<file path="config.mk">
export PLATFORM = asap7
export DESIGN_NAME = mul16_seq_flat
export DESIGN_NICKNAME = d
export VERILOG_FILES = /design/src/rtl/mul16_seq_pkg.sv /design/src/rtl/mul16_seq_if.sv /design/src/rtl/mul16_seq_add16.sv /design/src/rtl/mul16_seq.sv /design/src/flat_wrapper.sv
export SDC_FILE = /design/constraint.sdc
export NUM_CORES = 1
export LEC_CHECK = 0
export ABC_AREA = 1
export BUFFER_PORTS_ARGS = -buffer_cell BUFx2_ASAP7_75t_R
export CAP_MARGIN = 20
export CORE_MARGIN = 1.2
export CORE_UTILIZATION = 55
export CORNER = TC
export CTS_CLUSTER_SIZE = 30
export DETAILED_ROUTE_END_ITERATION = 12
export PLACE_DENSITY = 0.73
export RECOVER_POWER = 25
export SLEW_MARGIN = 20
export SYNTH_ARGS = -nofsm -noshare
export SYNTH_HDL_FRONTEND = slang
export SYNTH_SLANG_ARGS = --single-unit
</file>
<file path="constraint.sdc">
# times in ps, capacitances in fF
create_clock -name clk -period 516 [get_ports clk]
set_clock_uncertainty 10 [all_clocks]
set_input_delay 103.2 -clock clk [delete_from_list [all_inputs] [get_ports clk]]
set_output_delay 103.2 -clock clk [all_outputs]
set_load 1 [all_outputs]
</file>
<file path="src/rtl/mul16_seq_pkg.sv">
// mul16_seq_pkg: shared widths and word types for the sequential multiplier.
//   WORD_W : datapath width (one Hack word)
//   CNT_W  : iteration counter width (16 iterations max)
package mul16_seq_pkg;
  localparam int WORD_W = 16;
  localparam int CNT_W  = 4;

  typedef logic [WORD_W-1:0] word_t;
  typedef logic [CNT_W-1:0]  count_t;
endpackage

</file>
<file path="src/rtl/mul16_seq_if.sv">
// mul16_seq_if: operand/result handshake bundle for mul16_seq.
//   in_valid/in_ready   : operand handshake (a = multiplicand, b = multiplier)
//   res_valid/res_ready : result handshake (result = a*b mod 2^16)
//   master : producer/consumer side, slave : multiplier side
interface mul16_seq_if;
  import mul16_seq_pkg::*;

  logic  in_valid;
  logic  in_ready;
  word_t a;
  word_t b;
  logic  res_valid;
  logic  res_ready;
  word_t result;

  modport master (
    output in_valid, a, b, res_ready,
    input  in_ready, res_valid, result
  );

  modport slave (
    input  in_valid, a, b, res_ready,
    output in_ready, res_valid, result
  );
endinterface

</file>
<file path="src/rtl/mul16_seq_add16.sv">
// mul16_seq_add16: 16-bit ripple adder (ADD16). Carry-out is dropped, so the
// sum wraps mod 2^16.
//   a_i, b_i : addends
//   sum_o    : a_i + b_i mod 2^16
module mul16_seq_add16
  import mul16_seq_pkg::*;
(
  input  word_t a_i,
  input  word_t b_i,
  output word_t sum_o
);
  assign sum_o = a_i + b_i;
endmodule

</file>
<file path="src/rtl/mul16_seq.sv">
// mul16_seq: shift-and-add 16x16 -> 16 multiplier sharing one ADD16 across
// up to 16 iterations.
//   clk     : system clock, rising edge
//   reset_n : synchronous active-low reset
//   bus     : operand/result handshake (slave side)
//   EARLY_EXIT : 1 stops once the remaining multiplier bits are zero,
//                0 always runs 16 iterations
//
// state | meaning
// IDLE  | waiting for operands, in_ready=1
// RUN   | one shift-and-add iteration per cycle
// DONE  | result presented, held until res_ready
module mul16_seq
  import mul16_seq_pkg::*;
#(
  parameter bit EARLY_EXIT = 1'b1
) (
  input  logic        clk,
  input  logic        reset_n,
  mul16_seq_if.slave  bus
);
  typedef enum logic [1:0] {
    ST_IDLE = 2'd0,
    ST_RUN  = 2'd1,
    ST_DONE = 2'd2
  } state_e;

  state_e state_q;
  word_t  mcand_q;
  word_t  mplier_q;
  word_t  acc_q;
  count_t count_q;
  word_t  sum;
  logic   run_last;

  mul16_seq_add16 u_add16 (
    .a_i   (acc_q),
    .b_i   (mcand_q),
    .sum_o (sum)
  );

  // Exit is decided on the pre-shift values: the iteration that consumes the
  // last set multiplier bit is still performed in this cycle.
  assign run_last = (count_q == count_t'(CNT_W'(WORD_W - 1))) ||
                    (EARLY_EXIT && (mplier_q[WORD_W-1:1] == '0));

  always_ff @(posedge clk) begin
    if (!reset_n) begin
      state_q  <= ST_IDLE;
      mcand_q  <= '0;
      mplier_q <= '0;
      acc_q    <= '0;
      count_q  <= '0;
    end else begin
      case (state_q)
        ST_IDLE: begin
          if (bus.in_valid) begin
            mcand_q  <= bus.a;
            mplier_q <= bus.b;
            acc_q    <= '0;
            count_q  <= '0;
            state_q  <= (EARLY_EXIT && (bus.b == '0)) ? ST_DONE : ST_RUN;
          end
        end
        ST_RUN: begin
          if (mplier_q[0]) acc_q <= sum;
          mcand_q  <= mcand_q << 1;
          mplier_q <= mplier_q >> 1;
          count_q  <= count_q + 1'b1;
          if (run_last) state_q <= ST_DONE;
        end
        ST_DONE: begin
          if (bus.res_ready) state_q <= ST_IDLE;
        end
        default: state_q <= ST_IDLE;
      endcase
    end
  end

  // Ready is suppressed while reset is asserted even though state is IDLE.
  assign bus.in_ready  = reset_n && (state_q == ST_IDLE);
  assign bus.res_valid = (state_q == ST_DONE);
  assign bus.result    = (state_q == ST_DONE) ? acc_q : '0;
endmodule

</file>
<file path="src/flat_wrapper.sv">
// flat-port wrapper written by rule: the top's interface ports become plain ports
module mul16_seq_flat import mul16_seq_pkg::*;
#(
  parameter bit EARLY_EXIT = 1'b1
)
  (clk, reset_n, bus_in_valid, bus_a, bus_b, bus_res_ready, bus_in_ready, bus_res_valid, bus_result);
  mul16_seq_if bus_i ();
  input  logic clk;
  input  logic reset_n;
  input wire logic [$bits(bus_i.in_valid)-1:0] bus_in_valid;
  input wire logic [$bits(bus_i.a)-1:0] bus_a;
  input wire logic [$bits(bus_i.b)-1:0] bus_b;
  input wire logic [$bits(bus_i.res_ready)-1:0] bus_res_ready;
  output wire logic [$bits(bus_i.in_ready)-1:0] bus_in_ready;
  output wire logic [$bits(bus_i.res_valid)-1:0] bus_res_valid;
  output wire logic [$bits(bus_i.result)-1:0] bus_result;
  assign bus_i.in_valid = bus_in_valid;
  assign bus_i.a = bus_a;
  assign bus_i.b = bus_b;
  assign bus_i.res_ready = bus_res_ready;
  assign bus_in_ready = bus_i.in_ready;
  assign bus_res_valid = bus_i.res_valid;
  assign bus_result = bus_i.result;
  mul16_seq #(.EARLY_EXIT(EARLY_EXIT)) u_core (.clk(clk), .reset_n(reset_n), .bus(bus_i));
endmodule
</file>
## After elaboration in Yosys (flattened, before gate mapping)

Cells that the tools add are included.

- Output and inout bits: 18
- Word-level logic and storage cells: 38
- Register bits: 54

- Add/sub/neg operators: 2
- Eq/ne operators: 7
- Multiplexer cells: 15
- Reduce and logical (&&, ||, !) cells: 9

Operators by type and width:

| cell | count |
|---|---|
| 16-bit one-hot mux with 2 select lines | 3 |
| 16-bit 2-to-1 mux | 5 |
| 16-bit adder | 1 |
| 16-bit zero test | 1 |
| 15-bit zero test | 1 |
| 2-bit 2-to-1 mux | 4 |
| 4-bit one-hot mux with 2 select lines | 1 |
| 2-bit one-hot mux with 3 select lines | 1 |
| 3-bit AND reduction | 2 |
| 4-bit by 1-bit adder with 4-bit output (second input constant) | 1 |
| 4-bit equality test (second input constant) | 1 |
| 4-bit 2-to-1 mux | 1 |
| 2-bit by 1-bit inequality test with 1-bit output (second input constant) | 2 |
| 2-bit inequality test (second input constant) | 2 |
| 2-bit by 1-bit equality test with 1-bit output (second input constant) | 1 |
| 2-bit equality test (second input constant) | 1 |
| 2-bit zero test | 1 |
| 2-bit AND reduction | 1 |
| 2-bit nonzero test | 1 |
| 1-bit logical AND | 1 |
| 1-bit logical OR | 1 |

## Longest topological paths before layout

Gate-level depths: netlist of the first run.

- Word-level depth: 4
- Mapped depth: 11
- Gate-level depth less buffers: 11

## Modules after synthesis

Synthesis of the first run repeated with hierarchy kept, for this count alone.

- Cell total of the unflattened synthesis: 556
- Area, all modules: 65.114 sq um

By module, submodules not included:

| module | sequential area each (sq um) | area each (sq um) | times used | cells an instance |
|---|---|---|---|---|
| mul16_seq | 15.746 | 44.250 | 1 | 370 |
| mul16_seq_add16 | 0.000 | 20.864 | 1 | 186 |

## Least setup slack after synthesis of the first run

Ideal clock, no wire load.

- Kind: register to register
- Start point: reg u_core.mcand_q[1]
- End point: reg u_core.acc_q[14]
- Cell stages (with the launch flop): 11
- Setup slack: 228.6 ps
- Data arrival time: 255.9 ps
- Cell sequence: DFFHQNx1 INVx1 FAx1 INVx1 NAND2x1 NOR2x1 OAI21x1 NOR2x1 NOR3x1 OAI21x1 AOI21x1

- Cells in the longest elaborated chain, start to end: 3

RTL lines:

| what | line | RTL |
|---|---|---|
| start, declared | mul16_seq.sv:29 | `word_t mcand_q;` |
| start signal, assigned | mul16_seq.sv:58 | `mcand_q <= bus.a;` |
| start signal, assigned | mul16_seq.sv:67 | `mcand_q <= mcand_q << 1;` |
| 16-bit adder | mul16_seq_add16.sv:12 | `assign sum_o = a_i + b_i;` |
| 16-bit 2-to-1 mux | mul16_seq.sv:66 | `if (mplier_q[0]) acc_q <= sum;` |
| 16-bit one-hot mux with 2 select lines | mul16_seq.sv:55 | `case (state_q)` |
| end signal, assigned | mul16_seq.sv:66 |  |
| end, declared | mul16_seq.sv:31 | `word_t acc_q;` |

Every way passes these cells. The select of a mux whose other input is x is not followed.
A chain may end at the register's enable or synchronous reset.

## Worst setup path in the final report of the first run

- Start point: reg u_core.state_q[0]
- End point: reg u_core.mcand_q[0]

- Cells in the longest elaborated chain, start to end: 3
- Elaborated cells between the ends (all ways): 6
- Classes of those cells: eq/ne: 2; mux: 1; reduce/logical: 3

RTL lines:

| what | line | RTL |
|---|---|---|
| start, declared | mul16_seq.sv:28 | `state_e state_q;` |
| start signal, assigned | mul16_seq.sv:62 | `state_q <= (EARLY_EXIT && (bus.b == '0)) ? ST_DONE : ST_RUN;` |
| 2-bit by 1-bit equality test with 1-bit output / 2-bit zero test (equally long branches) | mul16_seq.sv:55 |  |
| 2-bit nonzero test (no line) / 2-bit inequality test (equally long branches) | n/a |  |
| 2-bit AND reduction (no line) | n/a |  |

Several ways; a longest one is shown, not always the timed one.

==> impl.org, run 1 <==
** Run status
- The flow ran to the end, and the final reports show no timing, DRC or antenna violations.

** STA
- Worst Tran Pin Value :: between 200 and 300 ps
- Setup repair after global routing left no endpoint under its margin.
- The worst pin sits at a relative slew slack of under 10%.
- Number of setup violations in the final report :: 0
- The number of failing hold endpoints at the final stage came to 0.
- Static timing analysis puts the maximum clock frequency at around 2300 MHz.
- Final critical delay including setup and external delays :: around 430 ps
- The final count of pins violating max slew came to 0.
- Of the available clock period, the critical path in the final layout requires ~84%.
- In the final timing run, aggregate negative setup slack is 0 ps.

** Critical path
- WP data required :: 555 ps
- Destination of the worst register-to-register timing path :: u_core.mcand_q[0]$_SDFFE_PN0P_
- Cell count of the worst reg-to-reg path :: 5
- Worst Path Class, Setup :: reg -> reg
- In this run the worst setup path terminates at u_core.mcand_q[0]$_SDFFE_PN0P_.
- In this run the worst path has a maximum fanout of 67.
- The most critical setup path has its startpoint at u_core.state_q[0]$_SDFFE_PN0P_.
- FF-to-FF Start :: u_core.state_q[0]$_SDFFE_PN0P_
- At the worst endpoint, the arrival time is roughly 470 ps.
- Crit start category :: register
- Worst reg-to-reg setup slack :: approximately 82 ps
- Critical Path Sink Type :: register

** CTS
- The H-tree generated during clock tree synthesis spans 2 levels.
- CTS max path bufs :: 2
- For this design, the sink count on the clock tree is 54.
- Once the clock tree was built, the setup fixing pass inserted 0 buffers.
- Clk slew on worst S/H paths :: 48 ps
- TritonCTS built the clock tree.
- After clock tree synthesis, the flow added hold-fix buffers numbering 0.
- At the later pin of the worst-skew pair, clock insertion delay measures 61 ps.
- The number of gates resized after CTS was 0.
- In this run, CTS created clock tree buffers numbering 5.
- Clock tree synthesis selected as its root buffer the cell BUFx2.

** Pwr
- Power comes to a little under 0.6 mW.
- In this run the static leakage power is roughly 55 nW.
- In this run the power density over the cells is roughly 8900 nW/um^2.
- VDD IR-drop max :: 2.83 mV

** Yosys
- Share of Yosys cell area claimed by the top area cell type :: between 20 and 30%
- Post-synthesis async set-or-reset flop share :: 0%
- By area, the combinational part of the netlist is dominated by simple AND/OR/NAND/NOR gates.
- Share of synthesized area occupied by flip-flops and latches :: 25.5%
- Summing the areas of all compound-gate instances in the mapped netlist gives 26.2% of the synthesized area.
- Most used flip-flop cell after synthesis :: DFFHQNx1
- Nets in the synthesized netlist :: 569
- Simple-Gate Fraction of Synth Area :: between 30% and 40%
- The synthesized netlist devotes less than 1% of its cell area to adder and majority cells.
- In this run, distinct cell masters in the synthesized netlist total 34.
- Syn. warnings :: 1
- Post-synth top area cell :: DFFHQNx1
- The cell count after synthesis came out at 532.
- The synthesized design contains 54 register bits.
- Top cells by area in the synthesized netlist :: DFFHQNx1, NAND2x1, NOR2x1, OA211x2, OAI21x1
- The average instance in the mapped netlist occupies 0.116 sq um.
- After Yosys synthesis, XOR and XNOR cells account for 7.59% of the synthesized area.
- After synthesis the cells add up to 61.9 sq um.

** Final layout
- Compared with the post-synthesis result, the final layout area differs by 6.55%.
- Ratio of cells with drive above 1 in the final layout :: between 20% and 30%
- Count of antenna diodes in the layout :: 0
- Nets :: about 600
- The filler cells instantiated in the layout total a little over 600.

** Floorplanning
- The die is between 10 and 15 um wide.
- Effective utilization at floorplan :: a little under three fifths
- Overall die area :: approximately 170 sq um
- The floorplan has 38 rows.
- From bottom edge to top edge, the die measures around 13 um.
- Number of top-level pins :: 54
- Area of the placeable core :: approximately 110 sq um

** Placed design
- During placement, the flow inserted port buffers numbering 53.
- The congestion estimate from routability-driven global placement came to approximately 0.57.
- Detailed placement ended at an HPWL of around 930 um.

** Detailed routing
- Summed over all nets, wire length on M3 after detailed routing comes to ~610 um.
- Antenna-violating nets left :: 0
- Detailed-router iteration count before antenna repair :: 4
- The final layout contains routed wiring with a total length of approximately 1.2 mm.
- The detailed router finished its first iteration with 121 violations.
- Routed length on M4 :: between 80 and 90 um
- Count of unresolved DRC violations after routing :: 0
- Using the TritonRoute via totals, the vias-per-cell ratio works out to between 6 and 7.
- Dividing the detail-routed wire length by the instance count gives around 1.9 um.
- Vias after detailed routing :: ~4500
- M2 WL :: 463 um

** Global routing
- Final global-route overflow total :: 0
- Maximum number of pins on one net before global-route repair :: 68
- The first global-routing pass estimated 1.93 mm of wire.
- Aggregate global-route resource usage :: 8.71%
- Vias in the first global route :: roughly 4200

** Worst hold path
- The worst hold path belongs to the class reg -> reg.

** Run
- Number of maximum-capacitance constraint violations :: 0
state kept, by name, indices dropped and copies added, names as in the netlist:
signal,count
u_core.count_q,4
u_core.mcand_q,16
u_core.state_q,2
u_core.acc_q,16
u_core.mplier_q,16
cells by family (layout without fill, tap and decap cells):
logic type,Yosys count,count (layout)
adder cells (fa/ha/maj),2,2
AND/OR/NAND/NOR,204,204
flip-flops,54,54
XOR/XNOR,29,29
buffers and inverters,95,125
AO/OA/AOI/OAI,148,148
how the worst min path moves through the flow:
stage | slack, ps | cells past startpoint | endpoint | from
6_report | 55 | 1 | u_core.count_q[1]$_SDFFE_PN0P_ | u_core.count_q[1]$_SDFFE_PN0P_
5_1_grt | 58 | 1 | u_core.count_q[1]$_SDFFE_PN0P_ | u_core.count_q[1]$_SDFFE_PN0P_
4_1_cts | 55 | 1 | u_core.count_q[1]$_SDFFE_PN0P_ | u_core.count_q[1]$_SDFFE_PN0P_
3_5_place_dp | 56 | 1 | u_core.count_q[1]$_SDFFE_PN0P_ | u_core.count_q[1]$_SDFFE_PN0P_
3_3_place_gp | 54 | 1 | u_core.count_q[1]$_SDFFE_PN0P_ | u_core.count_q[1]$_SDFFE_PN0P_
2_1_floorplan | 52 | 1 | u_core.count_q[1]$_SDFFE_PN0P_ | u_core.count_q[1]$_SDFFE_PN0P_
through the flow:
stage	cell area [sq um]	std cells	hold slack [ps]	setup WS, ps	util (%)
floorplan	61.9	532	52.3	229	-
global placement	65.1	630	54.5	154	60.3
detailed placement	65.1	630	55.9	145	60.3
CTS	66.0	638	54.7	103	61.1
global route	65.9	638	58.3	78.2	61.0
finish	65.9	638	54.8	82.4	61.0
routing by layer:
metal | part of all wire (%) | up-vias | track usage [%]
M1 | - | 1804 | -
M2 | 39 | 2425 | 19.7
M3 | 51 | 183 | 18.3
M4 | 7.1 | 45 | 2.12
M5 | 2.7 | 0 | 2.04
M6 | 0 | 0 | 0
M7 | 0 | - | 0
Yosys cell counts, drive strengths merged (10+ instances only):
library cell / count
AOI21: 29
XOR2: 19
NAND2: 83
AND3: 37
AO21: 39
OAI21: 34
BUF: 35
INV: 60
XNOR2: 10
NOR2: 58
AND2: 11
OA211: 35
DFFHQN: 54
cell usage in the layout (no fill, tap or decap), types with 3 or more instances in the layout:
master and count:
NOR2x2 3, BUFx2 60, NAND2x2 8, XOR2x1 3
OAI21x1 34, OR4x1 4, AND3x1 37, AND2x2 10
DFFHQNx1 54, NOR2x1 55, NAND2x1 75, AOI21x1 29
AO32x1 4, XOR2x2 16, INVx1 58, AND4x1 3
NAND3x1 3, OA211x2 35, OA21x2 4, AO21x1 38
XNOR2x2 10
layout make-up:
type	count	area, sq um	share of cell area (%)
timing repair buffer	57	4.18	6.35
clock buffer	7	0.773	1.17
inverter	60	2.65	4.03
clock inverter	1	0.0729	0.111
tap	76	2.22	3.36
sequential	54	15.7	23.9
multi-input combinational	383	40.3	61.1
report_power, final:
group	internal (mW)	total (mW)	switching, mW
logic	0.134	0.298	0.164
registers	0.174	0.221	0.0478
clock network	0.0270	0.0671	0.0401
worst max-delay path, stage by stage, from the launching register on:
cell,delay [ps]
DFFHQNx1,102
BUFx2,54
AO21x2,32
BUFx2,117
AO32x1,53
AND2x2,22
Power figures use the tool's default switching activity.
==> run 2: changes to the inputs <==
--- a/config.mk
+++ b/config.mk
@@ -9,11 +9,11 @@
 export BUFFER_PORTS_ARGS = -buffer_cell BUFx2_ASAP7_75t_R
 export CAP_MARGIN = 20
 export CORE_MARGIN = 1.2
-export CORE_UTILIZATION = 55
+export CORE_UTILIZATION = 54
 export CORNER = TC
 export CTS_CLUSTER_SIZE = 30
 export DETAILED_ROUTE_END_ITERATION = 12
-export PLACE_DENSITY = 0.73
+export PLACE_DENSITY = 0.75
 export RECOVER_POWER = 25
 export SLEW_MARGIN = 20
 export SYNTH_ARGS = -nofsm -noshare
==> constraint.sdc (replaced) <==
# times in ps, capacitances in fF
create_clock -name clk -period 389 [get_ports clk]
set_clock_uncertainty 10 [all_clocks]
set_input_delay 77.8 -clock clk [delete_from_list [all_inputs] [get_ports clk]]
set_output_delay 77.8 -clock clk [all_outputs]
set_load 1 [all_outputs]
==> impl.org, run 2 (synthesis gave the netlist of run 1 again) <==
** Run status
- Status :: finished, final reports clean

** Detailed routing
- Antenna-violating nets left :: 0 (unchanged)
- The detail-routed via count per cell was 6.86 (-1.9%).
- Routed length on M4 :: 75 um (-11%)
- The wire length the detailed router placed on M2 was 458 um (-1.1%).
- The first-iteration detailed-routing DRC count is 92 (-24%).
- The total number of vias is 4443 (-0.31%).
- Average wire length per cell after detail routing :: 1.81 um (-2.5%)
- The wire length on M3 is 604 um (-0.17%).
- The overall routed net length came to 1.17 mm (-1.0%).
- Detailed-router iteration count before antenna repair :: 4 (unchanged)
- The number of remaining DRC errors came to 0 (unchanged).

** Floorplanning
- The height of the chip was 13.1 um (+0.75%).
- The number of I/O pins was 54 (unchanged).
- Number of rows created at floorplan :: 39 (+2.6%)
- Area of the placeable core :: 112 sq um (+3.7%)
- Overall die area :: 172 sq um (+1.5%)
- The starting utilization of the core area came to 55.2% (-2.0 points).
- The horizontal extent of the die came to 13.1 um (+0.75%).

** Global routing
- The largest net degree at the start of global routing is 33 (-51%).
- Final global-route overflow total :: 0 (unchanged)
- Wire length of the first global-routing pass :: 1.94 mm (+0.26%)
- Aggregate global-route resource usage :: 8.62% (-0.091 points)
- The via count of the first global-routing pass is 4186 (-1.4%).

** STA
- Summed negative setup slack over all endpoints :: 0 ps (unchanged)
- Unrepaired setup endpoints after global routing :: no
- The final count of pins violating max slew came to 0 (unchanged).
- Final critical delay including setup and external delays :: approximately 350 ps
- Final period util :: around 91%
- The number of setup violations in the final report came to 0 (unchanged).
- Worst Tran Pin Value :: 145 ps (-150 ps)
- The final hold slack is 44.6 ps (-10.2 ps).
- Slew HR :: 54.5% (+47 points)
- Peak Freq :: around 2800 MHz
- The number of failing hold endpoints at the final stage came to 0 (unchanged).

** Pwr
- The internal power summed over all cells is 0.475 mW (+42%).
- Pwr/cell area :: 12100 nW/um^2 (+36%)
- The share of power burned in registers came to 35.5% (-2.2 points).
- Standby leakage power :: 57.0 nW (+3.4%)
- The worst ir drop on vdd came to 3.60 mV (+27%).
- Net switching power :: 0.340 mW (+35%)
- Fraction of power consumed by combinational cells :: 49.9% (-0.9 points)
- The clock network fraction of total power was 14.6% (+3.2 points).
- The net switching fraction of the power is 41.7% (-1.3 points).

** Final layout
- Leaving out fill and tap cells, the most frequent cells in the layout are NAND2x1, INVx1, BUFx2, NOR2x1, DFFHQNx1.
- Nets :: 606 (+1.3%)
- Largest registers :: u_core.acc_q: 16 flops, u_core.mcand_q: 16 flops, u_core.mplier_q: 16 flops
- Count of antenna diodes in the layout :: 0 (unchanged)
- From synthesis to final layout, the design area changed by 8.51%.
- Leading cell type in the layout, fill and taps excluded :: NAND2x1
- The fraction of layout cells with a size suffix above 1 is 28.9% (+0.83 points).
- The number of standard cells in the final layout excluding fillers came to 648 (+1.6%).
- Filler Cell Count :: 646 (+5.6%)

** Critical path
- The worst setup path is captured at an output pin.
- The arrival time at the worst endpoint came to 266 ps (-207 ps).
- WP data required :: 301 ps (-254 ps)
- Destination of the worst register-to-register timing path :: u_core.mplier_q[6]$_SDFFE_PN0P_
- The worst register-to-register path begins at u_core.state_q[1]$_SDFFE_PN0P_.
- The cell depth of the worst flop-to-flop path came to 7 (+2).
- Crit start category :: register
- Worst reg-to-reg setup slack :: 59 ps (-23 ps)
- The biggest fanout along the worst timing path was 12 (-82%).
- The critical path is of the reg -> out type.

** CTS
- The source-to-sink clock delay at the later pin of the worst-skew pair was 61 ps (about the same).
- Number of CTS-inserted buffers :: 5 (unchanged)
- H-tree levels :: 2 (unchanged)
- Clock root buffer master :: BUFx4
- Number of resized instances in the post-cts repair step :: 0 (unchanged)
- The number of buffers on the longest clock path came to 2 (unchanged).
- TritonCTS built the clock tree.
- The clock sink count was 54 (unchanged).
- Post-CTS Setup Bufs :: 0 (unchanged)
- The clock edge transition at the registers on the reported setup and hold paths came to 31 ps (-17 ps).
- Hold buffers post-CTS :: 0 (unchanged)

** Worst hold path
- Hold Crit Start :: bus_a[0]
- Min-delay worst type :: in -> reg
- Endpoint, Worst Hold :: u_core.mcand_q[0]$_SDFFE_PN0P_
- Hold path depth :: 3 (+2)

** Placed design
- Number of I/O port buffers :: 53 (unchanged)
- The final weighted congestion in routability-driven placement came to 0.577 (+1.9%).
- The detailed placer's ending HPWL is 931 um (+0.14%).
- The instance count after placement with tap cells included is 640 (+1.6%).

** Run
- Number of maximum-capacitance constraint violations :: 0 (unchanged)
[run 2: cell types whose count changed in the layout (fill, tap and decap cells not counted)]
| cell | change |
|---|---|
| BUFx10 | -1 |
| BUFx4f | +1 |
| BUFx2 | -4 |
| BUFx4 | +5 |
| INVx3 | -1 |
| BUFx3 | +6 |
| BUFx6f | +1 |
| AO21x1 | +1 |
| AO21x2 | -1 |
| BUFx24 | +1 |
[run 2: routing by layer]
metal	track usage [%]	vias to the layer above	share of wire, %
M1	-	1822	-
M2	19.3	2397	39
M3	18.1	186	51
M4	2.31	38	6.4
M5	1.97	0	2.9
M6	0	0	0
M7	0	-	0
[run 2: power by group through the flow]
| stage | Sequential, mW | Combinational, mW | Clock, mW |
|---|---|---|---|
| 2_1_floorplan | 0.275 | 0.403 | 0 |
| 3_3_place_gp | 0.297 | 0.402 | 0 |
| 3_5_place_dp | 0.297 | 0.406 | 0 |
| 4_1_cts | 0.290 | 0.407 | 0.120 |
| 5_1_grt | 0.293 | 0.425 | 0.125 |
| 6_report | 0.289 | 0.407 | 0.119 |
[run 2: worst max path at each step]
stage,start,to,slack [ps],cells after the start
3_5_place_dp,u_core.mcand_q[1]$_SDFFE_PN0P_,u_core.acc_q[6]$_SDFFE_PN0P_,80,9
3_3_place_gp,u_core.mcand_q[1]$_SDFFE_PN0P_,u_core.acc_q[6]$_SDFFE_PN0P_,89,9
2_1_floorplan,u_core.mcand_q[1]$_SDFFE_PN0P_,u_core.acc_q[14]$_SDFFE_PN0P_,102,10
6_report,u_core.state_q[1]$_SDFFE_PN0P_,bus_result[15],35,4
5_1_grt,u_core.state_q[1]$_SDFFE_PN0P_,bus_result[15],27,4
4_1_cts,u_core.state_q[1]$_SDFFE_PN0P_,bus_result[15],34,4
[run 2: critical path: stages (launching register included)]
cell      delay, ps
DFFHQNx1         58
INVx1            51
BUFx3            45
AND3x1           31
BUFx2            21
[run 2: layout make-up]
class,instances,area [sq um],area share [%]
Multi-Input combinational cell,383,40.3,60.0
Tap cell,78,2.27,3.39
Inverter,60,2.65,3.95
Timing Repair Buffer,65,4.93,7.34
Clock buffer,8,1.27,1.89
Sequential cell,54,15.7,23.5
[run 2: per-stage QoR]
stage                     utilization, %  total power, mW  worst slack, ps  instance area [sq um]
final                               59.9            0.815             35.1                   67.1
after global routing                59.9            0.844             26.8                   67.1
after detailed placement            58.9            0.703             80.4                   65.9
after CTS                           60.0            0.816             34.4                   67.2
after global placement              58.9            0.699             89.2                   65.9
after floorplan                        -            0.678              102                   61.9
==> run 3: changes to the inputs <==
--- a/config.mk
+++ b/config.mk
@@ -11,9 +11,10 @@
 export CORE_MARGIN = 1.2
 export CORE_UTILIZATION = 54
 export CORNER = TC
+export CTS_CLUSTER_DIAMETER = 40
 export CTS_CLUSTER_SIZE = 30
 export DETAILED_ROUTE_END_ITERATION = 12
-export PLACE_DENSITY = 0.75
+export PLACE_DENSITY = 0.82
 export RECOVER_POWER = 25
 export SLEW_MARGIN = 20
 export SYNTH_ARGS = -nofsm -noshare
==> impl.org, run 3 (synthesis gave the netlist of run 1 again) <==
** Run status
- The run finished with clean final reports.

** Detailed routing
- Routed length on M4 :: 86 um (+15%)
- The count of TritonRoute iterations in the first routing pass is 3 (-1).
- M2 WL :: 436 um (-4.8%)
- The routed length per placed instance was 1.79 um (-1.1%).
- The total number of vias came to 4402 (-0.92%).
- The wire length on M3 came to 601 um (-0.50%).
- The overall routed net length came to 1.16 mm (-1.4%).
- Antenna-violating nets left :: 0 (unchanged)
- Starting DRC count in detailed routing :: 128 (+39%)
- Average vias per placed instance :: 6.81 (-0.62%)
- The number of remaining DRC errors was 0 (unchanged).

** Floorplanning
- The height of the chip was 13.1 um (unchanged).
- Number of top-level pins :: 54 (unchanged)
- Area of the placeable core :: 112 sq um (unchanged)
- Effective utilization at floorplan :: 55.2% (unchanged)
- The die area is 172 sq um (unchanged).
- Number of rows created at floorplan :: 39 (unchanged)
- Die X-Extent :: 13.1 um (unchanged)

** Final layout
- Largest registers :: u_core.acc_q: 16 flops, u_core.mcand_q: 16 flops, u_core.mplier_q: 16 flops
- Area added between synthesis and finish :: 8.39%
- The number of standard cells in the final layout excluding fillers came to 646 (-0.31%).
- The post-layout net count came to 604 (-0.33%).
- Filler Cell Count :: 620 (-4.0%)
- Leading cell type in the layout, fill and taps excluded :: NAND2x1
- Count of antenna diodes in the layout :: 0 (unchanged)
- Final design utilization :: 59.9% (-0.065 points)
- Ratio of cells with drive above 1 in the final layout :: 29.0% (+0.10 points)
- Most frequent cells in the layout :: NAND2x1, INVx1, NOR2x1, BUFx2, DFFHQNx1

** STA
- The minimum period implied by the final worst setup slack is 368 ps (+14.2 ps).
- The number of setup violations in the final report is 0 (unchanged).
- Summed negative setup slack over all endpoints :: 0 ps (unchanged)
- Peak Freq :: 2720 MHz (-3.9%)
- Setup ws final :: 20.9 ps (-14.2 ps)
- The relative slew slack is 45.8% (-8.8 points).
- The number of failing hold endpoints at the final stage is 0 (unchanged).
- Worst Tran Pin Value :: 173 ps (+28.0 ps)
- The final count of pins violating max slew was 0 (unchanged).
- Unrepaired setup endpoints after global routing :: no
- Final period util :: 94.6% (+3.7 points)

** Global routing
- The first-pass GRT wire length was 1.93 mm (-0.36%).
- Vias in the first global route :: 4297 (+2.7%)
- Maximum number of pins on one net before global-route repair :: 68 (+110%)
- Final global-route overflow total :: 0 (unchanged)
- Aggregate global-route resource usage :: 8.55% (-0.065 points)

** CTS
- The root buffer cell chosen for the clock tree is BUFx4.
- Number of CTS-inserted buffers :: 5 (unchanged)
- TritonCTS built the clock tree.
- The source-to-sink clock delay at the later pin of the worst-skew pair is 61 ps (about the same).
- Post-CTS Setup Bufs :: 0 (unchanged)
- CTS max path bufs :: 2 (unchanged)
- The clock edge transition at the registers on the reported setup and hold paths was 32 ps (+2 ps).
- Num Clock Sinks :: 54 (unchanged)
- H-tree levels :: 2 (unchanged)

** Pwr
- The share of power burned in combinational logic came to 50.1% (+0.2 points).
- Standby leakage power :: 56.6 nW (-0.75%)
- The power per cell area came to 11900 nW/um^2 (-1.8%).
- Clock group share of total power :: 13.0% (-1.6 points)
- Fraction of power spent switching nets :: 42.6% (+0.92 points)
- Internal power of the cells :: 0.459 mW (-3.5%)
- Seq pwr share :: 36.9% (+1.4 points)
- The net switching power figure is 0.340 mW (+0.25%).
- VDD IR-drop max :: 4.71 mV (+31%)

** Placed design
- The final weighted congestion in routability-driven placement came to 0.565 (-2.1%).
- Placed cells :: 638 (-0.31%)
- The detailed placer's ending HPWL is 923 um (-0.85%).
- The worst-case setup slack after placement is 29.1 ps (-51.3 ps).
- The number of port buffers is 53 (unchanged).

** Critical path
- Cells traversed along the worst timing path :: INVx1 > BUFx3 > NOR2x1 > BUFx2
- Crit path DAT :: 280 ps (+14 ps)
- The largest individual stage delay along the critical path comes from the cell DFFHQNx2.
- The biggest fanout along the worst timing path is 16 (+4).
- Max incr delay on CP :: 93 ps (+36 ps)
- The worst setup slack for register-to-register paths was 35 ps (-24 ps).
- The worst setup path is of the reg -> out kind.
- Crit start category :: register
- The required time of the critical path came to 301 ps (about the same).
- STA classifies the critical path endpoint as an output pin.

** Worst hold path
- In this run the worst hold path is classified as in -> reg.

** Run
- Number of maximum-capacitance constraint violations :: 0 (unchanged)
-- run 3: power groups by stage --
stage	Combinational, mW	Sequential, mW	Clock [mW]
global placement	0.392	0.301	0
global route	0.420	0.299	0.109
detailed placement	0.398	0.302	0
CTS	0.399	0.294	0.104
finish	0.400	0.295	0.104
floorplan	0.403	0.275	0
-- run 3: repair_timing --
action	CTS	global route
hold buffers	0	0
resized for setup	0	1
setup endpoints to repair	0	1
-- run 3: layout make-up --
cell class | count | area, sq um | area share, %
Multi-Input combinational cell | 383 | 40.3 | 60.1
Sequential cell | 54 | 15.8 | 23.5
Timing Repair Buffer | 63 | 4.86 | 7.24
Inverter | 60 | 2.65 | 3.96
Tap cell | 78 | 2.27 | 3.39
Clock buffer | 7 | 0.919 | 1.37
Clock inverter | 1 | 0.321 | 0.478
-- run 3: worst paths after layout --
check	startpoint	endpoint	cells after the start
worst max-delay path	u_core.state_q[0]$_SDFFE_PN0P_	bus_res_valid	4
worst min-delay path	bus_a[0]	u_core.mcand_q[0]$_SDFFE_PN0P_	3
worst max register to register	u_core.state_q[1]$_SDFFE_PN0P_	u_core.mcand_q[4]$_SDFFE_PN0P_	7
worst min register to register	u_core.count_q[1]$_SDFFE_PN0P_	u_core.count_q[1]$_SDFFE_PN0P_	1
-- run 3: stage by stage --
| stage | instance area (sq um) | hold WS, ps | power [mW] |
|---|---|---|---|
| global route | 67.1 | 41.9 | 0.828 |
| global placement | 65.8 | 54.5 | 0.693 |
| floorplan | 61.9 | 52.3 | 0.678 |
| finish | 67.1 | 43.1 | 0.799 |
| CTS | 67.1 | 42.5 | 0.798 |
| detailed placement | 65.8 | 54.0 | 0.699 |
-- run 3: critical path: cells and delay by family (launching register included) --
family        cells  cell delay (ps)
flops             1               93
buf+inv           3              110
simple gates      1               13
-- run 3: routing by layer --
layer / track usage (%) / vias to the layer above / share of wire (%)
M1: - / 1817 / -
M5: 1.82 / 0 / 2.7
M6: 0 / 0 / 0
M4: 2.31 / 39 / 7.4
M7: 0 / - / 0
M2: 18.9 / 2345 / 38
M3: 18.3 / 201 / 52
